This run uses the IHP SG13G2 PDK with a modified .lib file. The gates' delay, capacitance and power values were changed, so the results differ from those of the original IHP SG13G2. The other PDK files (.lef, .gds, wire RC) are unchanged.

File: config.mk
export PLATFORM = ihp-sg13g2
export DESIGN_NAME = util_cdc_tx
export DESIGN_NICKNAME = d
export VERILOG_FILES = /design/src/rtl/util_cdc_tx.sv
export SDC_FILE = /design/constraint.sdc
export NUM_CORES = 1
export LEC_CHECK = 0
export BUFFER_PORTS_ARGS = -buffer_cell sg13g2_buf_2
export CORE_ASPECT_RATIO = 0.5
export CORE_UTILIZATION = 56
export DETAILED_ROUTE_END_ITERATION = 10
export GPL_TIMING_DRIVEN = 0
export LIB_FILES = /design/modified/sg13g2_stdcell_typ_1p20V_25C.lib
export PLACE_DENSITY = 0.93
export SLEW_MARGIN = 10
export SYNTH_ARGS = -nofsm -noshare
export SYNTH_HDL_FRONTEND = slang
export SYNTH_SLANG_ARGS = --single-unit
File: constraint.sdc
create_clock -name clk_i -period 2.2 [get_ports clk_i]
set_input_delay 0.22 -clock clk_i [delete_from_list [all_inputs] [get_ports clk_i]]
set_output_delay 0.22 -clock clk_i [all_outputs]
set_load 0.005 [all_outputs]
File: src/rtl/util_cdc_tx.sv
// Source side of a 2-phase toggle req/ack crossing: a word is held on cdc_data_o, then req toggles a cycle later.
// One word per SYNC_STAGES+2 cycles at best; a one-entry buffer absorbs one extra word, then tx_ready_o drops.
module util_cdc_tx #(
    parameter int WIDTH       = 32,
    parameter int SYNC_STAGES = 2
) (
    input  logic             clk_i,
    input  logic             reset_i,
    input  logic             tx_valid_i,
    output logic             tx_ready_o,
    input  logic [WIDTH-1:0] tx_data_i,
    output logic             cdc_req_o,
    output logic [WIDTH-1:0] cdc_data_o,
    input  logic             cdc_ack_i,
    output logic             busy_o,
    output logic             err_o
);

    typedef enum logic [1:0] {
        IDLE,
        SETUP,
        WAIT
    } state_t;

    state_t                 state, state_nxt;
    logic                   req_q, req_nxt;
    logic [WIDTH-1:0]       data_q, data_nxt;
    logic                   buf_valid, buf_valid_nxt;
    logic [WIDTH-1:0]       buf_data, buf_data_nxt;
    logic                   err_q, err_nxt;

    logic [SYNC_STAGES-1:0] ack_sync;
    logic                   ack_s;
    logic                   ack_q;
    logic                   accept;
    logic                   done;

    // cdc_ack_i is asynchronous; only the last stage feeds any logic.
    always_ff @(posedge clk_i) begin
        if (reset_i) begin
            ack_sync <= '0;
            ack_q    <= 1'b0;
        end else begin
            ack_sync <= {ack_sync[SYNC_STAGES-2:0], cdc_ack_i};
            ack_q    <= ack_s;
        end
    end

    assign ack_s      = ack_sync[SYNC_STAGES-1];
    assign tx_ready_o = !buf_valid && !reset_i;
    assign accept     = tx_valid_i && tx_ready_o;
    assign done       = (ack_s == req_q);

    always_comb begin
        state_nxt     = state;
        req_nxt       = req_q;
        data_nxt      = data_q;
        buf_valid_nxt = buf_valid;
        buf_data_nxt  = buf_data;
        err_nxt       = err_q | ((ack_s != ack_q) && (state != WAIT));
        case (state)
            IDLE: begin
                if (accept) begin
                    data_nxt  = tx_data_i;
                    state_nxt = SETUP;
                end
            end
            SETUP: begin
                // data was launched last cycle, so req can move now without a skew hazard
                req_nxt   = ~req_q;
                state_nxt = WAIT;
                if (accept) begin
                    buf_data_nxt  = tx_data_i;
                    buf_valid_nxt = 1'b1;
                end
            end
            WAIT: begin
                if (done) begin
                    if (buf_valid) begin
                        data_nxt      = buf_data;
                        buf_valid_nxt = 1'b0;
                        state_nxt     = SETUP;
                    end else if (accept) begin
                        data_nxt  = tx_data_i;
                        state_nxt = SETUP;
                    end else begin
                        state_nxt = IDLE;
                    end
                end else if (accept) begin
                    buf_data_nxt  = tx_data_i;
                    buf_valid_nxt = 1'b1;
                end
            end
            default: state_nxt = IDLE;
        endcase
    end

    always_ff @(posedge clk_i) begin
        if (reset_i) begin
            state     <= IDLE;
            req_q     <= 1'b0;
            data_q    <= '0;
            buf_valid <= 1'b0;
            buf_data  <= '0;
            err_q     <= 1'b0;
        end else begin
            state     <= state_nxt;
            req_q     <= req_nxt;
            data_q    <= data_nxt;
            buf_valid <= buf_valid_nxt;
            buf_data  <= buf_data_nxt;
            err_q     <= err_nxt;
        end
    end

    assign cdc_req_o  = req_q;
    assign cdc_data_o = data_q;
    assign busy_o     = (state != IDLE) || buf_valid;
    assign err_o      = err_q;

endmodule
File: ihp-sg13g2_excerpts/config.mk
# Excerpt of ihp-sg13g2/config.mk
# A value set with ?= is a default, which the design's own settings replace.
export DONT_USE_CELLS += \
sg13g2_lgcp_1 \
sg13g2_sighold \
sg13g2_slgcp_1 \
sg13g2_dfrbp_2
export IO_PLACER_V ?= Metal2
export IO_PLACER_H ?= Metal3
export MIN_ROUTING_LAYER    ?= Metal2
export MAX_ROUTING_LAYER    ?= Metal5
File: ihp-sg13g2_excerpts/tech.lef
# Excerpt of ihp-sg13g2/lef/sg13g2_tech.lef
LAYER Metal2
  TYPE ROUTING ;
  DIRECTION VERTICAL ;
  PITCH 0.48 ;
  WIDTH 0.20 ;
END Metal2
LAYER Metal3
  TYPE ROUTING ;
  DIRECTION HORIZONTAL ;
  PITCH 0.42 ;
  WIDTH 0.20 ;
END Metal3
LAYER Metal4
  TYPE ROUTING ;
  DIRECTION VERTICAL ;
  PITCH 0.48 ;
  WIDTH 0.20 ;
END Metal4
LAYER Metal5
  TYPE ROUTING ;
  DIRECTION HORIZONTAL ;
  PITCH 0.42 ;
  WIDTH 0.20 ;
END Metal5
# Excerpt of ihp-sg13g2/lef/sg13g2_stdcell.lef
SITE CoreSite
  CLASS CORE ;
  SIZE 0.48 BY 3.78 ;
END CoreSite
File: ihp-sg13g2_excerpts/setRC.tcl
# Excerpt of ihp-sg13g2/setRC.tcl
# kohm/um and pF/um, for estimates until the routed wires are extracted.
set_layer_rc -layer Metal2 -resistance 2.53519E-03 -capacitance 1.69121E-04
set_layer_rc -layer Metal3 -resistance 1.54329E-03 -capacitance 1.82832E-04
set_layer_rc -layer Metal4 -resistance 6.31424E-04 -capacitance 1.66454E-04
set_layer_rc -layer Metal5 -resistance 6.84051E-04 -capacitance 8.57431E-05
set_wire_rc -signal -resistance 2.07259E-03 -capacitance 1.73072E-04
set_wire_rc -clock -resistance 2.48603E-03 -capacitance 1.44812E-04
File: ihp-sg13g2_excerpts/modified/cells.lib
/* modified .lib: these are not the original PDK's values */
/* Excerpt of the modified library that the flow read. Cells: for some kinds of gate, the type with
   the most instances after synthesis of run 1. It also covers part of the worst setup path after
   layout of run 1. Some of that path's arcs have their delay table, with only the index points near
   the path's slews and loads. Of an arc's conditions, only those that set its delay on the path are
   kept. Further tables are examples, with their first few index points only. Everything else is
   left out. */
/* /design/modified/sg13g2_stdcell_typ_1p20V_25C.lib (modified) */
library (sg13g2_stdcell_typ_1p20V_25C) {
  delay_model : table_lookup;
  capacitive_load_unit (1,pf);
  leakage_power_unit : "1pW";
  time_unit : "1ns";
  voltage_unit : "1V";
  input_threshold_pct_fall : 50;
  input_threshold_pct_rise : 50;
  nom_voltage : 1.2;
  output_threshold_pct_fall : 50;
  output_threshold_pct_rise : 50;
  slew_lower_threshold_pct_fall : 20;
  slew_lower_threshold_pct_rise : 20;
  slew_upper_threshold_pct_fall : 80;
  slew_upper_threshold_pct_rise : 80;
  power_lut_template (POWER_7x7ds1) {
    variable_1 : input_transition_time;
    variable_2 : total_output_net_capacitance;
  }
  lu_table_template (TIMING_DELAY_7x7ds1) {
    variable_1 : input_net_transition;
    variable_2 : total_output_net_capacitance;
  }
  power_lut_template (passive_POWER_7x1ds1) {
    variable_1 : input_transition_time;
  }
  cell (sg13g2_a21oi_1) {
    area : 9.072;
    cell_leakage_power : 48.0803;
    pin (Y) {
      direction : "output";
      function : "!((A1*A2)+B1)";
    }
    pin (A1) {
      direction : "input";
      capacitance : 0.00268239;
    }
    pin (A2) {
      direction : "input";
      capacitance : 0.00271405;
    }
    pin (B1) {
      direction : "input";
      capacitance : 0.00256168;
    }
  }
  cell (sg13g2_a21oi_2) {
    area : 14.5152;
    pin (Y) {
      direction : "output";
      function : "!((A1*A2)+B1)";
      timing () {
        related_pin : "B1";
        timing_sense : negative_unate;
        timing_type : combinational;
        when : "(A1 * !A2)";
        cell_rise (TIMING_DELAY_7x7ds1) {
          index_1 ("0.0186, 0.0966");
          index_2 ("0.001, 0.0468, 0.078");
          values ( \
            "0.0558769, 0.246305, 0.372147", \
            "0.0918155, 0.295283, 0.421449" \
          );
        }
      }
    }
    pin (A1) {
      direction : "input";
      capacitance : 0.00517361;
    }
    pin (A2) {
      direction : "input";
      capacitance : 0.00541145;
    }
    pin (B1) {
      direction : "input";
      capacitance : 0.0050197;
    }
  }
  cell (sg13g2_buf_1) {
    area : 7.2576;
    cell_leakage_power : 41.9205;
    pin (X) {
      direction : "output";
      function : "A";
      timing () {
        related_pin : "A";
        timing_sense : positive_unate;
        timing_type : combinational;
        cell_rise (TIMING_DELAY_7x7ds1) {
          index_1 ("0.174, 0.3294");
          index_2 ("0.001, 0.0234");
          values ( \
            "0.130773, 0.215182", \
            "0.167464, 0.255407" \
          );
        }
      }
    }
    pin (A) {
      direction : "input";
      capacitance : 0.00291977;
    }
  }
  cell (sg13g2_buf_2) {
    area : 9.072;
    pin (X) {
      direction : "output";
      function : "A";
      timing () {
        related_pin : "A";
        timing_sense : positive_unate;
        timing_type : combinational;
        cell_rise (TIMING_DELAY_7x7ds1) {
          index_1 ("0.0966, 0.174");
          index_2 ("0.001, 0.0468, 0.078, 0.1296");
          values ( \
            "0.117821, 0.207551, 0.262634, 0.35323", \
            "0.148344, 0.239941, 0.295108, 0.385816" \
          );
        }
      }
    }
    pin (A) {
      direction : "input";
      capacitance : 0.00337885;
    }
  }
  cell (sg13g2_dfrbpq_1) {
    area : 48.9888;
    cell_leakage_power : 250.153;
    pin (Q) {
      direction : "output";
      function : "IQ";
    }
    pin (CLK) {
      direction : "input";
      capacitance : 0.0034898;
      internal_power () {
        rise_power (passive_POWER_7x1ds1) {
          index_1 ("0.0186, 0.0966, 0.174");
          values ( \
            "0.00718042, 0.00692933, 0.00694648" \
          );
        }
      }
    }
    pin (D) {
      direction : "input";
      capacitance : 0.00178872;
    }
    pin (RESET_B) {
      direction : "input";
      capacitance : 0.00640919;
    }
    ff (IQ,IQN) {
      clear : "RESET_B'";
      clocked_on : "CLK";
      next_state : "D";
    }
  }
  cell (sg13g2_dfrbpq_2) {
    area : 50.8032;
    pin (Q) {
      direction : "output";
      function : "IQ";
      timing () {
        related_pin : "CLK";
        timing_sense : non_unate;
        timing_type : rising_edge;
        cell_rise (TIMING_DELAY_7x7ds1) {
          index_1 ("0.0186, 0.0966");
          index_2 ("0.001, 0.0468, 0.078");
          values ( \
            "0.334958, 0.47849, 0.565608", \
            "0.410056, 0.55357, 0.640622" \
          );
        }
      }
    }
    pin (CLK) {
      direction : "input";
      capacitance : 0.00350162;
    }
    pin (D) {
      direction : "input";
      capacitance : 0.00179333;
    }
    pin (RESET_B) {
      direction : "input";
      capacitance : 0.00646471;
    }
    ff (IQ,IQN) {
      clear : "RESET_B'";
      clocked_on : "CLK";
      next_state : "D";
    }
  }
  cell (sg13g2_mux2_1) {
    area : 18.144;
    cell_leakage_power : 209.388;
    pin (X) {
      direction : "output";
      function : "(!S*A0)+(S*A1)";
      internal_power () {
        related_pin : "S";
        rise_power (POWER_7x7ds1) {
          index_1 ("0.0186, 0.0966");
          index_2 ("0.001, 0.0234");
          values ( \
            "0.00780602, 0.00813334", \
            "0.00772747, 0.00803819" \
          );
        }
      }
    }
    pin (A0) {
      direction : "input";
      capacitance : 0.00347569;
    }
    pin (A1) {
      direction : "input";
      capacitance : 0.00360576;
    }
    pin (S) {
      direction : "input";
      capacitance : 0.00631289;
    }
  }
  cell (sg13g2_mux2_2) {
    area : 19.9584;
    pin (X) {
      direction : "output";
      function : "(!S*A0)+(S*A1)";
      timing () {
        related_pin : "S";
        timing_sense : negative_unate;
        timing_type : combinational;
        when : "(A0 * !A1)";
        cell_fall (TIMING_DELAY_7x7ds1) {
          index_1 ("0.174, 0.3294");
          index_2 ("0.001, 0.0468");
          values ( \
            "0.291889, 0.398855", \
            "0.333562, 0.440469" \
          );
        }
      }
    }
    pin (A0) {
      direction : "input";
      capacitance : 0.0034651;
    }
    pin (A1) {
      direction : "input";
      capacitance : 0.00359409;
    }
    pin (S) {
      direction : "input";
      capacitance : 0.00630273;
    }
  }
  cell (sg13g2_nand2b_1) {
    area : 9.072;
    cell_leakage_power : 82.3155;
    pin (Y) {
      direction : "output";
      function : "!(!A_N*B)";
      timing () {
        related_pin : "A_N";
        timing_sense : positive_unate;
        timing_type : combinational;
        cell_rise (TIMING_DELAY_7x7ds1) {
          index_1 ("0.0186, 0.0966");
          index_2 ("0.001, 0.0234, 0.039");
          values ( \
            "0.0687587, 0.155183, 0.212631", \
            "0.112782, 0.19996, 0.257655" \
          );
        }
      }
    }
    pin (A_N) {
      direction : "input";
      capacitance : 0.00269062;
    }
    pin (B) {
      direction : "input";
      capacitance : 0.00363044;
    }
  }
  cell (sg13g2_nor3_1) {
    area : 9.072;
    cell_leakage_power : 71.3131;
    pin (Y) {
      direction : "output";
      function : "!(A+B+C)";
      timing () {
        related_pin : "B";
        timing_sense : negative_unate;
        timing_type : combinational;
        cell_fall (TIMING_DELAY_7x7ds1) {
          index_1 ("0.0966, 0.174");
          index_2 ("0.001, 0.0234");
          values ( \
            "0.0760765, 0.169079", \
            "0.0977988, 0.217426" \
          );
        }
      }
      timing () {
        related_pin : "C";
        timing_sense : negative_unate;
        timing_type : combinational;
        cell_rise (TIMING_DELAY_7x7ds1) {
          index_1 ("0.0186, 0.0966");
          index_2 ("0.001, 0.0234, 0.039");
          values ( \
            "0.0753089, 0.350587, 0.537748", \
            "0.109501, 0.390888, 0.578784" \
          );
        }
      }
      internal_power () {
        related_pin : "C";
        rise_power (POWER_7x7ds1) {
          index_1 ("0.0186, 0.0966, 0.174");
          index_2 ("0.001, 0.0234, 0.039");
          values ( \
            "0.00193625, 0.00214924, 0.00214505", \
            "0.00184826, 0.0020094, 0.00201924", \
            "0.00192503, 0.00197306, 0.00198326" \
          );
        }
      }
    }
    pin (A) {
      direction : "input";
      capacitance : 0.00319164;
    }
    pin (B) {
      direction : "input";
      capacitance : 0.0032036;
    }
    pin (C) {
      direction : "input";
      capacitance : 0.00307269;
    }
  }
  cell (sg13g2_o21ai_1) {
    area : 9.072;
    cell_leakage_power : 86.1152;
    pin (Y) {
      direction : "output";
      function : "!((A1+A2)*B1)";
      timing () {
        related_pin : "A1";
        timing_sense : negative_unate;
        timing_type : combinational;
        cell_rise (TIMING_DELAY_7x7ds1) {
          index_1 ("0.0186, 0.0966");
          index_2 ("0.001, 0.0234, 0.039");
          values ( \
            "0.0995938, 0.333204, 0.493166", \
            "0.142069, 0.381488, 0.541871" \
          );
        }
      }
    }
    pin (A1) {
      direction : "input";
      capacitance : 0.00296696;
    }
    pin (A2) {
      direction : "input";
      capacitance : 0.00293973;
    }
    pin (B1) {
      direction : "input";
      capacitance : 0.00282447;
    }
  }
  cell (sg13g2_or3_1) {
    area : 12.7008;
    cell_leakage_power : 89.0038;
    pin (X) {
      direction : "output";
      function : "(A+B+C)";
      timing () {
        related_pin : "A";
        timing_sense : positive_unate;
        timing_type : combinational;
        cell_rise (TIMING_DELAY_7x7ds1) {
          index_1 ("0.0186, 0.0966, 0.174");
          index_2 ("0.001, 0.0234, 0.039");
          values ( \
            "0.0729487, 0.149383, 0.198775", \
            "0.119149, 0.196029, 0.245376", \
            "0.15056, 0.228674, 0.277978" \
          );
        }
      }
    }
    pin (A) {
      direction : "input";
      capacitance : 0.00290554;
    }
    pin (B) {
      direction : "input";
      capacitance : 0.00283095;
    }
    pin (C) {
      direction : "input";
      capacitance : 0.00269145;
    }
  }
  cell (sg13g2_tiehi) {
    area : 7.2576;
    cell_leakage_power : 45.2916;
    pin (L_HI) {
      direction : "output";
      function : "1";
    }
  }
  cell (sg13g2_xor2_1) {
    area : 14.5152;
    cell_leakage_power : 105.346;
    pin (X) {
      direction : "output";
      function : "(A^B)";
      timing () {
        related_pin : "A";
        timing_sense : non_unate;
        timing_type : combinational;
        cell_rise (TIMING_DELAY_7x7ds1) {
          index_1 ("0.0186, 0.0966, 0.174");
          index_2 ("0.001, 0.0234");
          values ( \
            "0.0916129, 0.297441", \
            "0.13625, 0.349077", \
            "0.163566, 0.392543" \
          );
        }
      }
    }
    pin (A) {
      direction : "input";
      capacitance : 0.00511329;
    }
    pin (B) {
      direction : "input";
      capacitance : 0.00457069;
    }
  }
}
# results with the modified .lib
# Yosys cells after proc, flatten, opt, wreduce, memory -nomap -nowiden
# Index checks and enable logic that the tools add are counted.
# W data, S select, Z words.
# totals
out_inout_bits	36
reg_bits	72
in_bits	36
word_cells	46
# classes
mux	15
bitwise	2
reduce_logical	13
n_eq_ne	8
# ops
op	n
$mux W32	5
$pmux W32 S2	2
$ne A2 B2 Y1 const B	4
$pmux W2 S3	1
$reduce_and A2 Y1	3
$reduce_bool A2 Y1	3
$mux W1	4
$mux W2	2
$logic_and A1 B1 Y1	3
$eq A2 B1 Y1 const B	1
$eq A2 B2 Y1 const B	1
$logic_not A1 Y1	2
$logic_not A2 Y1	1
$pmux W1 S2	1
$eq A1 B1 Y1	1
$logic_or A1 B1 Y1	1
$ne A1 B1 Y1	1
$not A1 Y1	1
$or A1 B1 Y1	1

# Logic depth before layout (Yosys ltp)
# Gate-level depths: netlist of run 1.
# depth
depth_word	7
depth_mapped	7
mapped_depth_nobuf	4

# Worst setup path before layout of run 1
# OpenSTA, ideal clock, no wires.
# synth_timing
path_kind	register -> register
start	register req_q, in the netlist cdc_req_o
end	register buf_data[10]
t_arrival_ps	1525
path_buffers	2
period_less_slack_ps	1778
slack_ps	422
setup_time_ps	253
path_stages_with_launch	7
required_time_ps	1947
cell_sequence	dfrbpq_1 xor2_1 a21o_2 nor2b_2 buf_8 buf_16 mux2_1
# synth_via
elab_chain_cells	3
# synth_lines
item	line	source
from (decl)	26	logic req_q, req_nxt;
from (signal assigned)	108	req_q <= req_nxt;
$eq A1 B1 Y1	52	assign done = (ack_s == req_q);
$ne A2 B2 Y1 (no source line)	--	
$reduce_and A2 Y1 (no source line)	--	
to (signal assigned)	111	buf_data <= buf_data_nxt;
to (decl)	29	logic [WIDTH-1:0] buf_data, buf_data_nxt;
# No other way between the ends.
# A chain may end at the register's enable or synchronous reset.

# Worst setup path in the final report of run 1
# layout_timing
start	register state[1]
end	register data_q[15], in the netlist cdc_data_o[15]
# layout_via
elab_chain_cells	3
word_cells_on_any_way	6
classes_between	eq/ne (2); mux (1); reduce/logical (3)
# layout_lines
item	line	source
from (decl)	25	state_t state, state_nxt;
from (signal assigned)	107	state <= state_nxt;
$eq A2 B2 Y1 / $logic_not A2 Y1 (equally long branches)	61	case (state)
$ne A2 B2 Y1 (no source line) / $reduce_bool A2 Y1 (equally long branches)	--	
$reduce_and A2 Y1 (no source line)	--	
to (signal assigned)	109	data_q <= data_nxt;
to (decl)	27	logic [WIDTH-1:0] data_q, data_nxt;
# Parallel ways exist; a longest one is shown, timed or not.

# Cells and area after synthesis of run 1, for the excerpt's cell types
# synth_cells_by_type
cell_type	n	area_um2
dfrbpq_1	72	3527.2
mux2_1	65	1179.4
nor3_1	64	580.6
a21oi_1	37	335.7
buf_1	16	116.1
buf_2	9	81.6
xor2_1	2	29.0
nand2b_1	2	18.1
or3_1	1	12.7
o21ai_1	1	9.1
tiehi	1	7.3
types not in the excerpt (12)	54	638.7
all cells	324	6535.5

# Slew, load and delay along the final worst setup path of run 1
# Extracted parasitics: loads include the wires, and delays are computed at the effective capacitance, not at the whole load.
# layout_launch
path_kind	register -> register
launch_clock_arrival_ns	0.4378
# layout_arcs
cell_type	arc	edge_in_out	wire_delay_in_ns	input_slew_ns	output_load_pF	arc_delay_ns	out_arrival_ns
dfrbpq_2	CLK->Q	rise->rise	0.0000	0.0406	0.0398	0.4771	0.9149
mux2_2	S->X	rise->fall	0.0010	0.1816	0.0167	0.3306	1.2465
a21oi_2	B1->Y	fall->rise	0.0002	0.0784	0.0364	0.2379	1.4846
buf_1	A->X	rise->rise	0.0007	0.2460	0.0227	0.2310	1.7163
buf_2	A->X	rise->rise	0.0003	0.1277	0.0492	0.2244	1.9410
nor3_1	B->Y	rise->fall	0.0007	0.1354	0.0049	0.1056	2.0472
nor3_1	C->Y	fall->rise	0.0000	0.0704	0.0144	0.2651	2.3124
# layout_capture
t_arrival_ns	2.3127
required_time_ns	2.2317
slack_ns	-0.0810

# results with the modified .lib
==> results.sh, run 1 <==
export IMPL_outcome="finished with violations"
export IMPL_violations="max-fanout violations, negative setup slack"
export IMPL_min_path_type="input pin to flip-flop"
export IMPL_timing_critical_path_required_ns=2.23
export IMPL_synth_cell_type_count=23
export IMPL_port_buffers=70
export IMPL_synthTopCellsByArea="dfrbpq_1 (54%), mux2_1 (18%), nor3_1 (8.9%)"
export IMPL_drive_above_1_share_pct=27.7
export IMPL_period_minus_slack_ns=2.28
export IMPL_synth_most_common_cell="dfrbpq_1"
export IMPL_ys_flop_type="dfrbpq_1"
export IMPL_vias_per_cell=6.52
export IMPL_first_pass_iters=4
export IMPL_startpoint_type="flip-flop"
export IMPL_synth_largest_area_cell="dfrbpq_1"
export IMPL_cts_root_buf="buf_8"
export IMPL_insertion_delay_ns=0.44
export IMPL_synth_top_area_share_pct=54.0
export IMPL_cp_slowest_cell="dfrbpq_2"
export IMPL_cts_buffers_inserted=17
export IMPL_fin_skew_ns=0.0103
export IMPL_grt_busiest_layer="Metal2"
export IMPL_vdd_drop_max_uv=13800
export IMPL_nWellTaps=0
export IMPL_syn_area_per_cell_um2=20.2
export IMPL_fillCellCount=325
export IMPL_place_area_um2=7870
export IMPL_worst_path_buf_inv=2
export IMPL_maxCapViolCount=0
export IMPL_leakage_nw=136
export IMPL_grt_usage_pct=10.5
export IMPL_fp_dieH_um=111
export IMPL_gp_congestion=0.485
export IMPL_post_route_util_pct=81.8
export IMPL_clk_pin_slew_worst_paths_ns=0.04
export IMPL_ioPinCount=72
export IMPL_reg2reg_from="state[1]"
export IMPL_start_util_pct=59.8
export IMPL_cellPowerDensity_nw_per_um2=417
export IMPL_critPathKind="flip-flop to flip-flop"
export IMPL_use_metal3_pct=15.0
export IMPL_final_area_um2=8940
export IMPL_grt_antenna_before_repair=0
export IMPL_syn_instance_count=324
export IMPL_drv_fanout=1
export IMPL_path_cells="mux2_2 -> a21oi_2 -> buf_1 -> buf_2 -> nor3_1 -> nor3_1"
export IMPL_ant_nets=0
export IMPL_vias=3434
export IMPL_cts_num_sinks=72
export IMPL_yosysWarnings=1
export IMPL_final_cells=527
export IMPL_grt_use_metal2_pct=27.9
export IMPL_holdWs_ns=0.0833
export IMPL_startpoint="state[1]"
export IMPL_num_rows=19
export IMPL_dp_cells=491
export IMPL_hold_viol_final=0
export IMPL_path_delay_family="flip-flops"
export IMPL_dieWidth_um=188
export IMPL_yosys_top_cells_count="dfrbpq_1 (72), mux2_1 (65), nor3_1 (64)"
export IMPL_cpMostUsedCell="nor3_1"
export IMPL_wire_per_inst_um=35.2
export IMPL_setup_viol=5
export IMPL_dp_slack_ns=-0.152
export IMPL_max_freq_ghz=0.438
export IMPL_grt_ovfl_total=0
export IMPL_finalNetCount=557
export IMPL_grt_pass1_vias=3331
export IMPL_synthToLayoutAreaGrowth_pct=36.8
export IMPL_maxSlewHeadroom_pct=87.6
export IMPL_hp_start="tx_data_i[15]"
export IMPL_fin_crit_sh_pct=104
export IMPL_cp_end_kind="flip-flop"
export IMPL_drv_slew=0
export IMPL_metal4_usage_pct=1.08
export IMPL_htreeDepth=4
export IMPL_grt_pass1_wl_um=24400
export IMPL_post_route_drc_count=0
export IMPL_fp_coreArea_um2=10900
export IMPL_arrival_ns=2.31
export IMPL_path_max_fanout=8
export IMPL_worst_slew_pin_slew_ns=0.311
export IMPL_clockBufferDepth=2
export IMPL_dpl_hpwl_um=10200
export IMPL_cts_tree="done"
export IMPL_ys_seq_elements=72
export IMPL_routed_wl_um=18500
export IMPL_antenna_cells=0
export IMPL_timing_final_ws_setup_ns=-0.0810
export IMPL_syn_cell_area_um2=6540
export IMPL_drt_iter0_markers=375
export IMPL_slowest_delay_ns=0.48
export IMPL_ys_seq_area_share_pct=54.0
export IMPL_grt_max_degree=17
export IMPL_die_area_um2=20900
## cell usage in the layout, fill, tap and decap left out, types with 2 or more instances in the layout
| cell type | instances |
|---|---|
| buf_2 | 105 |
| a21oi_1 | 35 |
| dfrbpq_2 | 5 |
| mux2_1 | 64 |
| nor3_1 | 60 |
| tiehi | 72 |
| dfrbpq_1 | 67 |
| buf_1 | 31 |
| nand2b_1 | 2 |
| buf_8 | 4 |
| nor2b_1 | 38 |
| buf_16 | 20 |
| nor2_1 | 2 |
| nand2_1 | 2 |
| xor2_1 | 2 |
| nor3_2 | 4 |
| a21oi_2 | 2 |
| a21o_2 | 2 |
## where the power goes
| group | internal [mW] | switching, mW | total [mW] |
|---|---|---|---|
| registers | 1.30 | 0.0809 | 1.38 |
| logic | 0.265 | 0.405 | 0.670 |
| clock network | 1.09 | 0.590 | 1.68 |
| total | 2.65 | 1.08 | 3.73 |
## worst register-to-register path, stage by stage, from the launching register on
cell      delay, ns
dfrbpq_2       0.48
mux2_2         0.33
a21oi_2        0.24
buf_1          0.23
buf_2          0.22
nor3_1         0.11
nor3_1         0.27
## logic make-up after synthesis
logic type	synth area share (%)
mux	18.0
buf+inv	5.69
xor+xnor	0.666
simple gates	15.6
flops	54.0
other cells	0.111
compound gates	5.89
## flip-flops by register name, indices dropped and copies added, names as in the netlist
name,flops
ack_q,1
buf_valid,1
cdc_req_o,1
err_o,1
cdc_data_o,32
state,2
buf_data,32
ack_sync,2
## cell type report
cell class,count,area (um^2),share of cell area [%]
flip-flops and latches,72,3540,39.5
multi-input cells,221,2670,29.9
repair buffers,108,1020,11.4
clock buffers,25,822,9.19
tie cells,72,523,5.84
plain buffers,29,370,4.14
## through the flow
step,power (mW),TNS (ns)
3_3_place_gp,1.87,0
6_report,3.73,-0.168
3_5_place_dp,1.93,-3.82
5_1_grt,3.85,-0.787
2_1_floorplan,1.68,0
4_1_cts,3.61,0
## path summary, 6_finish.rpt
path / cells after the start / slack (ns) / end
max: 6 / -0.08 / cdc_data_o[15]
min: 2 / 0.08 / buf_data[15]
max reg2reg: 6 / -0.08 / cdc_data_o[15]
min reg2reg: 1 / 0.53 / ack_sync[1]
## repair_timing
item                                    CTS  global route
cloned                                    0             0
endpoints found under the hold margin     0             1
endpoints found under the setup margin   52            51
setup buffers                             2             9
resized for setup                        19            22
hold buffers                              0             1
pin swaps                                 2             3
## metal layers
metal | vias up | wire length [um]
Metal1 | 1522 | -
Metal2 | 1658 | 9010
Metal3 | 252 | 7600
Metal4 | 2 | 1920
Metal5 | - | 2
Note: power is estimated with default switching activity, not from simulation.
==> run 2, diff against run 1 <==
--- a/config.mk
+++ b/config.mk
@@ -8,10 +8,12 @@
 export BUFFER_PORTS_ARGS = -buffer_cell sg13g2_buf_2
 export CORE_ASPECT_RATIO = 0.5
 export CORE_UTILIZATION = 56
+export CTS_BUF_LIST = sg13g2_buf_8 sg13g2_buf_16
 export DETAILED_ROUTE_END_ITERATION = 10
 export GPL_TIMING_DRIVEN = 0
 export LIB_FILES = /design/modified/sg13g2_stdcell_typ_1p20V_25C.lib
 export PLACE_DENSITY = 0.93
+export SKIP_CTS_REPAIR_TIMING = 1
 export SLEW_MARGIN = 10
 export SYNTH_ARGS = -nofsm -noshare
 export SYNTH_HDL_FRONTEND = slang
# results with the modified .lib
==> run 2 against run 1 <==
Net effect: the flow still finishes with violations (max-fanout violations, negative setup slack); wire length decreased by 3.2%; clock-buffer cell count decreased by 8; clock skew decreased by 0.0050 ns; global-route usage decreased by 0.25 points; non-clock buffer count decreased by 5; sequential share of layout area increased by 0.45 points.
==> results.sh, run 2 (same netlist as run 1, synthesis figures left out) <==
export IMPL_critPathKind="flip-flop to flip-flop"
export IMPL_cp_slowest_cell="dfrbpq_2"
export IMPL_num_rows=19
export IMPL_start_util_pct=59.8
export IMPL_min_path_type="input pin to flip-flop"
export IMPL_finalNetCount=552
export IMPL_cp_end_kind="flip-flop"
export IMPL_dieWidth_um=188
export IMPL_synthToLayoutAreaGrowth_pct=35.3
export IMPL_cts_tree="done"
export IMPL_grt_max_degree=17
export IMPL_fin_crit_sh_pct=103
export IMPL_ioPinCount=72
export IMPL_path_delay_family="buffers and inverters"
export IMPL_die_area_um2=20900
export IMPL_post_route_drc_count=0
export IMPL_cellPowerDensity_nw_per_um2=411
export IMPL_clockBufferDepth=2
export IMPL_reg2reg_from="state[0]"
export IMPL_maxCapViolCount=0
export IMPL_setup_viol=3
export IMPL_dpl_hpwl_um=10200
export IMPL_fp_dieH_um=111
export IMPL_cts_buffers_inserted=17
export IMPL_path_max_fanout=8
export IMPL_nWellTaps=0
export IMPL_vias_per_cell=6.47
export IMPL_first_pass_iters=4
export IMPL_vdd_drop_max_uv=4640
export IMPL_dp_slack_ns=-0.152
export IMPL_port_buffers=70
export IMPL_vias=3375
export IMPL_wire_per_inst_um=34.4
export IMPL_routed_wl_um=18000
export IMPL_antenna_cells=0
export IMPL_min_path_cells=2
export IMPL_fin_skew_ns=0.00528
export IMPL_grt_ovfl_total=0
export IMPL_arrival_ns=2.43
export IMPL_final_common_cell="buf_2"
export IMPL_leakage_nw=137
export IMPL_outcome="finished with violations"
export IMPL_r2r_setup_slack_ns=-0.07
export IMPL_period_minus_slack_ns=2.27
export IMPL_wl_metal3_um=6980
export IMPL_max_freq_ghz=0.440
export IMPL_min_delay_worst_endpoint="ack_sync[0]"
export IMPL_dp_cells=491
export IMPL_worst_slew_pin_slew_ns=0.287
export IMPL_worst_path_buf_inv=3
export IMPL_ant_nets=0
export IMPL_final_cells=522
export IMPL_drt_iter0_markers=274
export IMPL_holdWs_ns=0.0137
export IMPL_drv_slew=0
export IMPL_timing_critical_path_required_ns=2.36
export IMPL_maxSlewHeadroom_pct=88.6
export IMPL_drive_above_1_share_pct=25.7
export IMPL_drv_fanout=1
export IMPL_layout_common_cells="buf_2 (91), tiehi (72), dfrbpq_1 (67), mux2_1 (64), nor3_1 (59)"
export IMPL_fp_coreArea_um2=10900
export IMPL_slowest_delay_ns=0.47
export IMPL_cts_root_buf="buf_8"
export IMPL_hp_start="cdc_ack_i"
export IMPL_clk_pin_slew_worst_paths_ns=0.04
export IMPL_r2r_end="cdc_data_o[17]"
export IMPL_path_cells="nand3b_1 -> buf_1 -> buf_2 -> buf_2 -> mux2_1 -> nor3_1 -> nor3_1"
export IMPL_grt_pass1_vias=3245
export IMPL_htreeDepth=4
export IMPL_gp_congestion=0.485
export IMPL_startpoint_type="flip-flop"
export IMPL_violations="max-fanout violations, negative setup slack"
export IMPL_grt_usage_pct=10.3
export IMPL_insertion_delay_ns=0.43
export IMPL_grt_pass1_wl_um=23600
export IMPL_timing_final_ws_setup_ns=-0.0734
export IMPL_ff2ff_path_depth=7
export IMPL_drt_metal2_wl_um=8890
export IMPL_hold_viol_final=0
export IMPL_metal4WireLength_um=2040
export IMPL_grt_antenna_before_repair=0
export IMPL_cts_num_sinks=72
-- run 2: power by group --
part	total, mW	switching, mW	internal (mW)
Clock	1.60	0.573	1.03
Combinational	0.655	0.399	0.256
Sequential	1.38	0.0771	1.30
-- run 2: cell type report --
type	count	area [um^2]
fill	352	2090
timing repair buffer	103	936
sequential	72	3540
tie	72	523
clock inverter	8	43.5
clock buffer	17	749
multi-input combinational	221	2690
buffer	29	365
-- run 2: worst max path at each step --
stage                     startpoint             end  cells after the start
final                       state[0]  cdc_data_o[17]                      7
after global routing        state[1]  cdc_data_o[10]                      6
after CTS                   state[1]  cdc_data_o[23]                      6
after detailed placement   cdc_req_o    buf_data[14]                      7
after global placement      state[1]   cdc_data_o[3]                      5
after floorplan            cdc_req_o    buf_data[10]                      6
-- run 2: layer usage --
layer	vias up	part of all wire [%]	track usage, %
Metal3	246	39	14.2
Metal4	7	11	1.30
Metal2	1605	50	27.6
Metal1	1517	-	-
Metal5	-	0.21	0
-- run 2: metrics by stage --
step | utilization [%] | power (mW) | instance area, um^2 | setup TNS, ns
finish | 80.9 | 3.63 | 8840 | -0.143
global route | 80.9 | 3.76 | 8840 | -1.64
CTS | 79.3 | 3.55 | 8670 | -9.23
detailed placement | 72.1 | 1.93 | 7870 | -3.82
global placement | 70.3 | 1.87 | 7690 | 0
floorplan | - | 1.68 | 7050 | 0
-- run 2: worst register-to-register path: cells and delay by family, from the launching register on --
| kind | cells | stage delay (ns) |
|---|---|---|
| buffers and inverters | 3 | 0.70 |
| AND/OR/NAND/NOR | 3 | 0.51 |
| flip-flops | 1 | 0.47 |
| multiplexers | 1 | 0.30 |
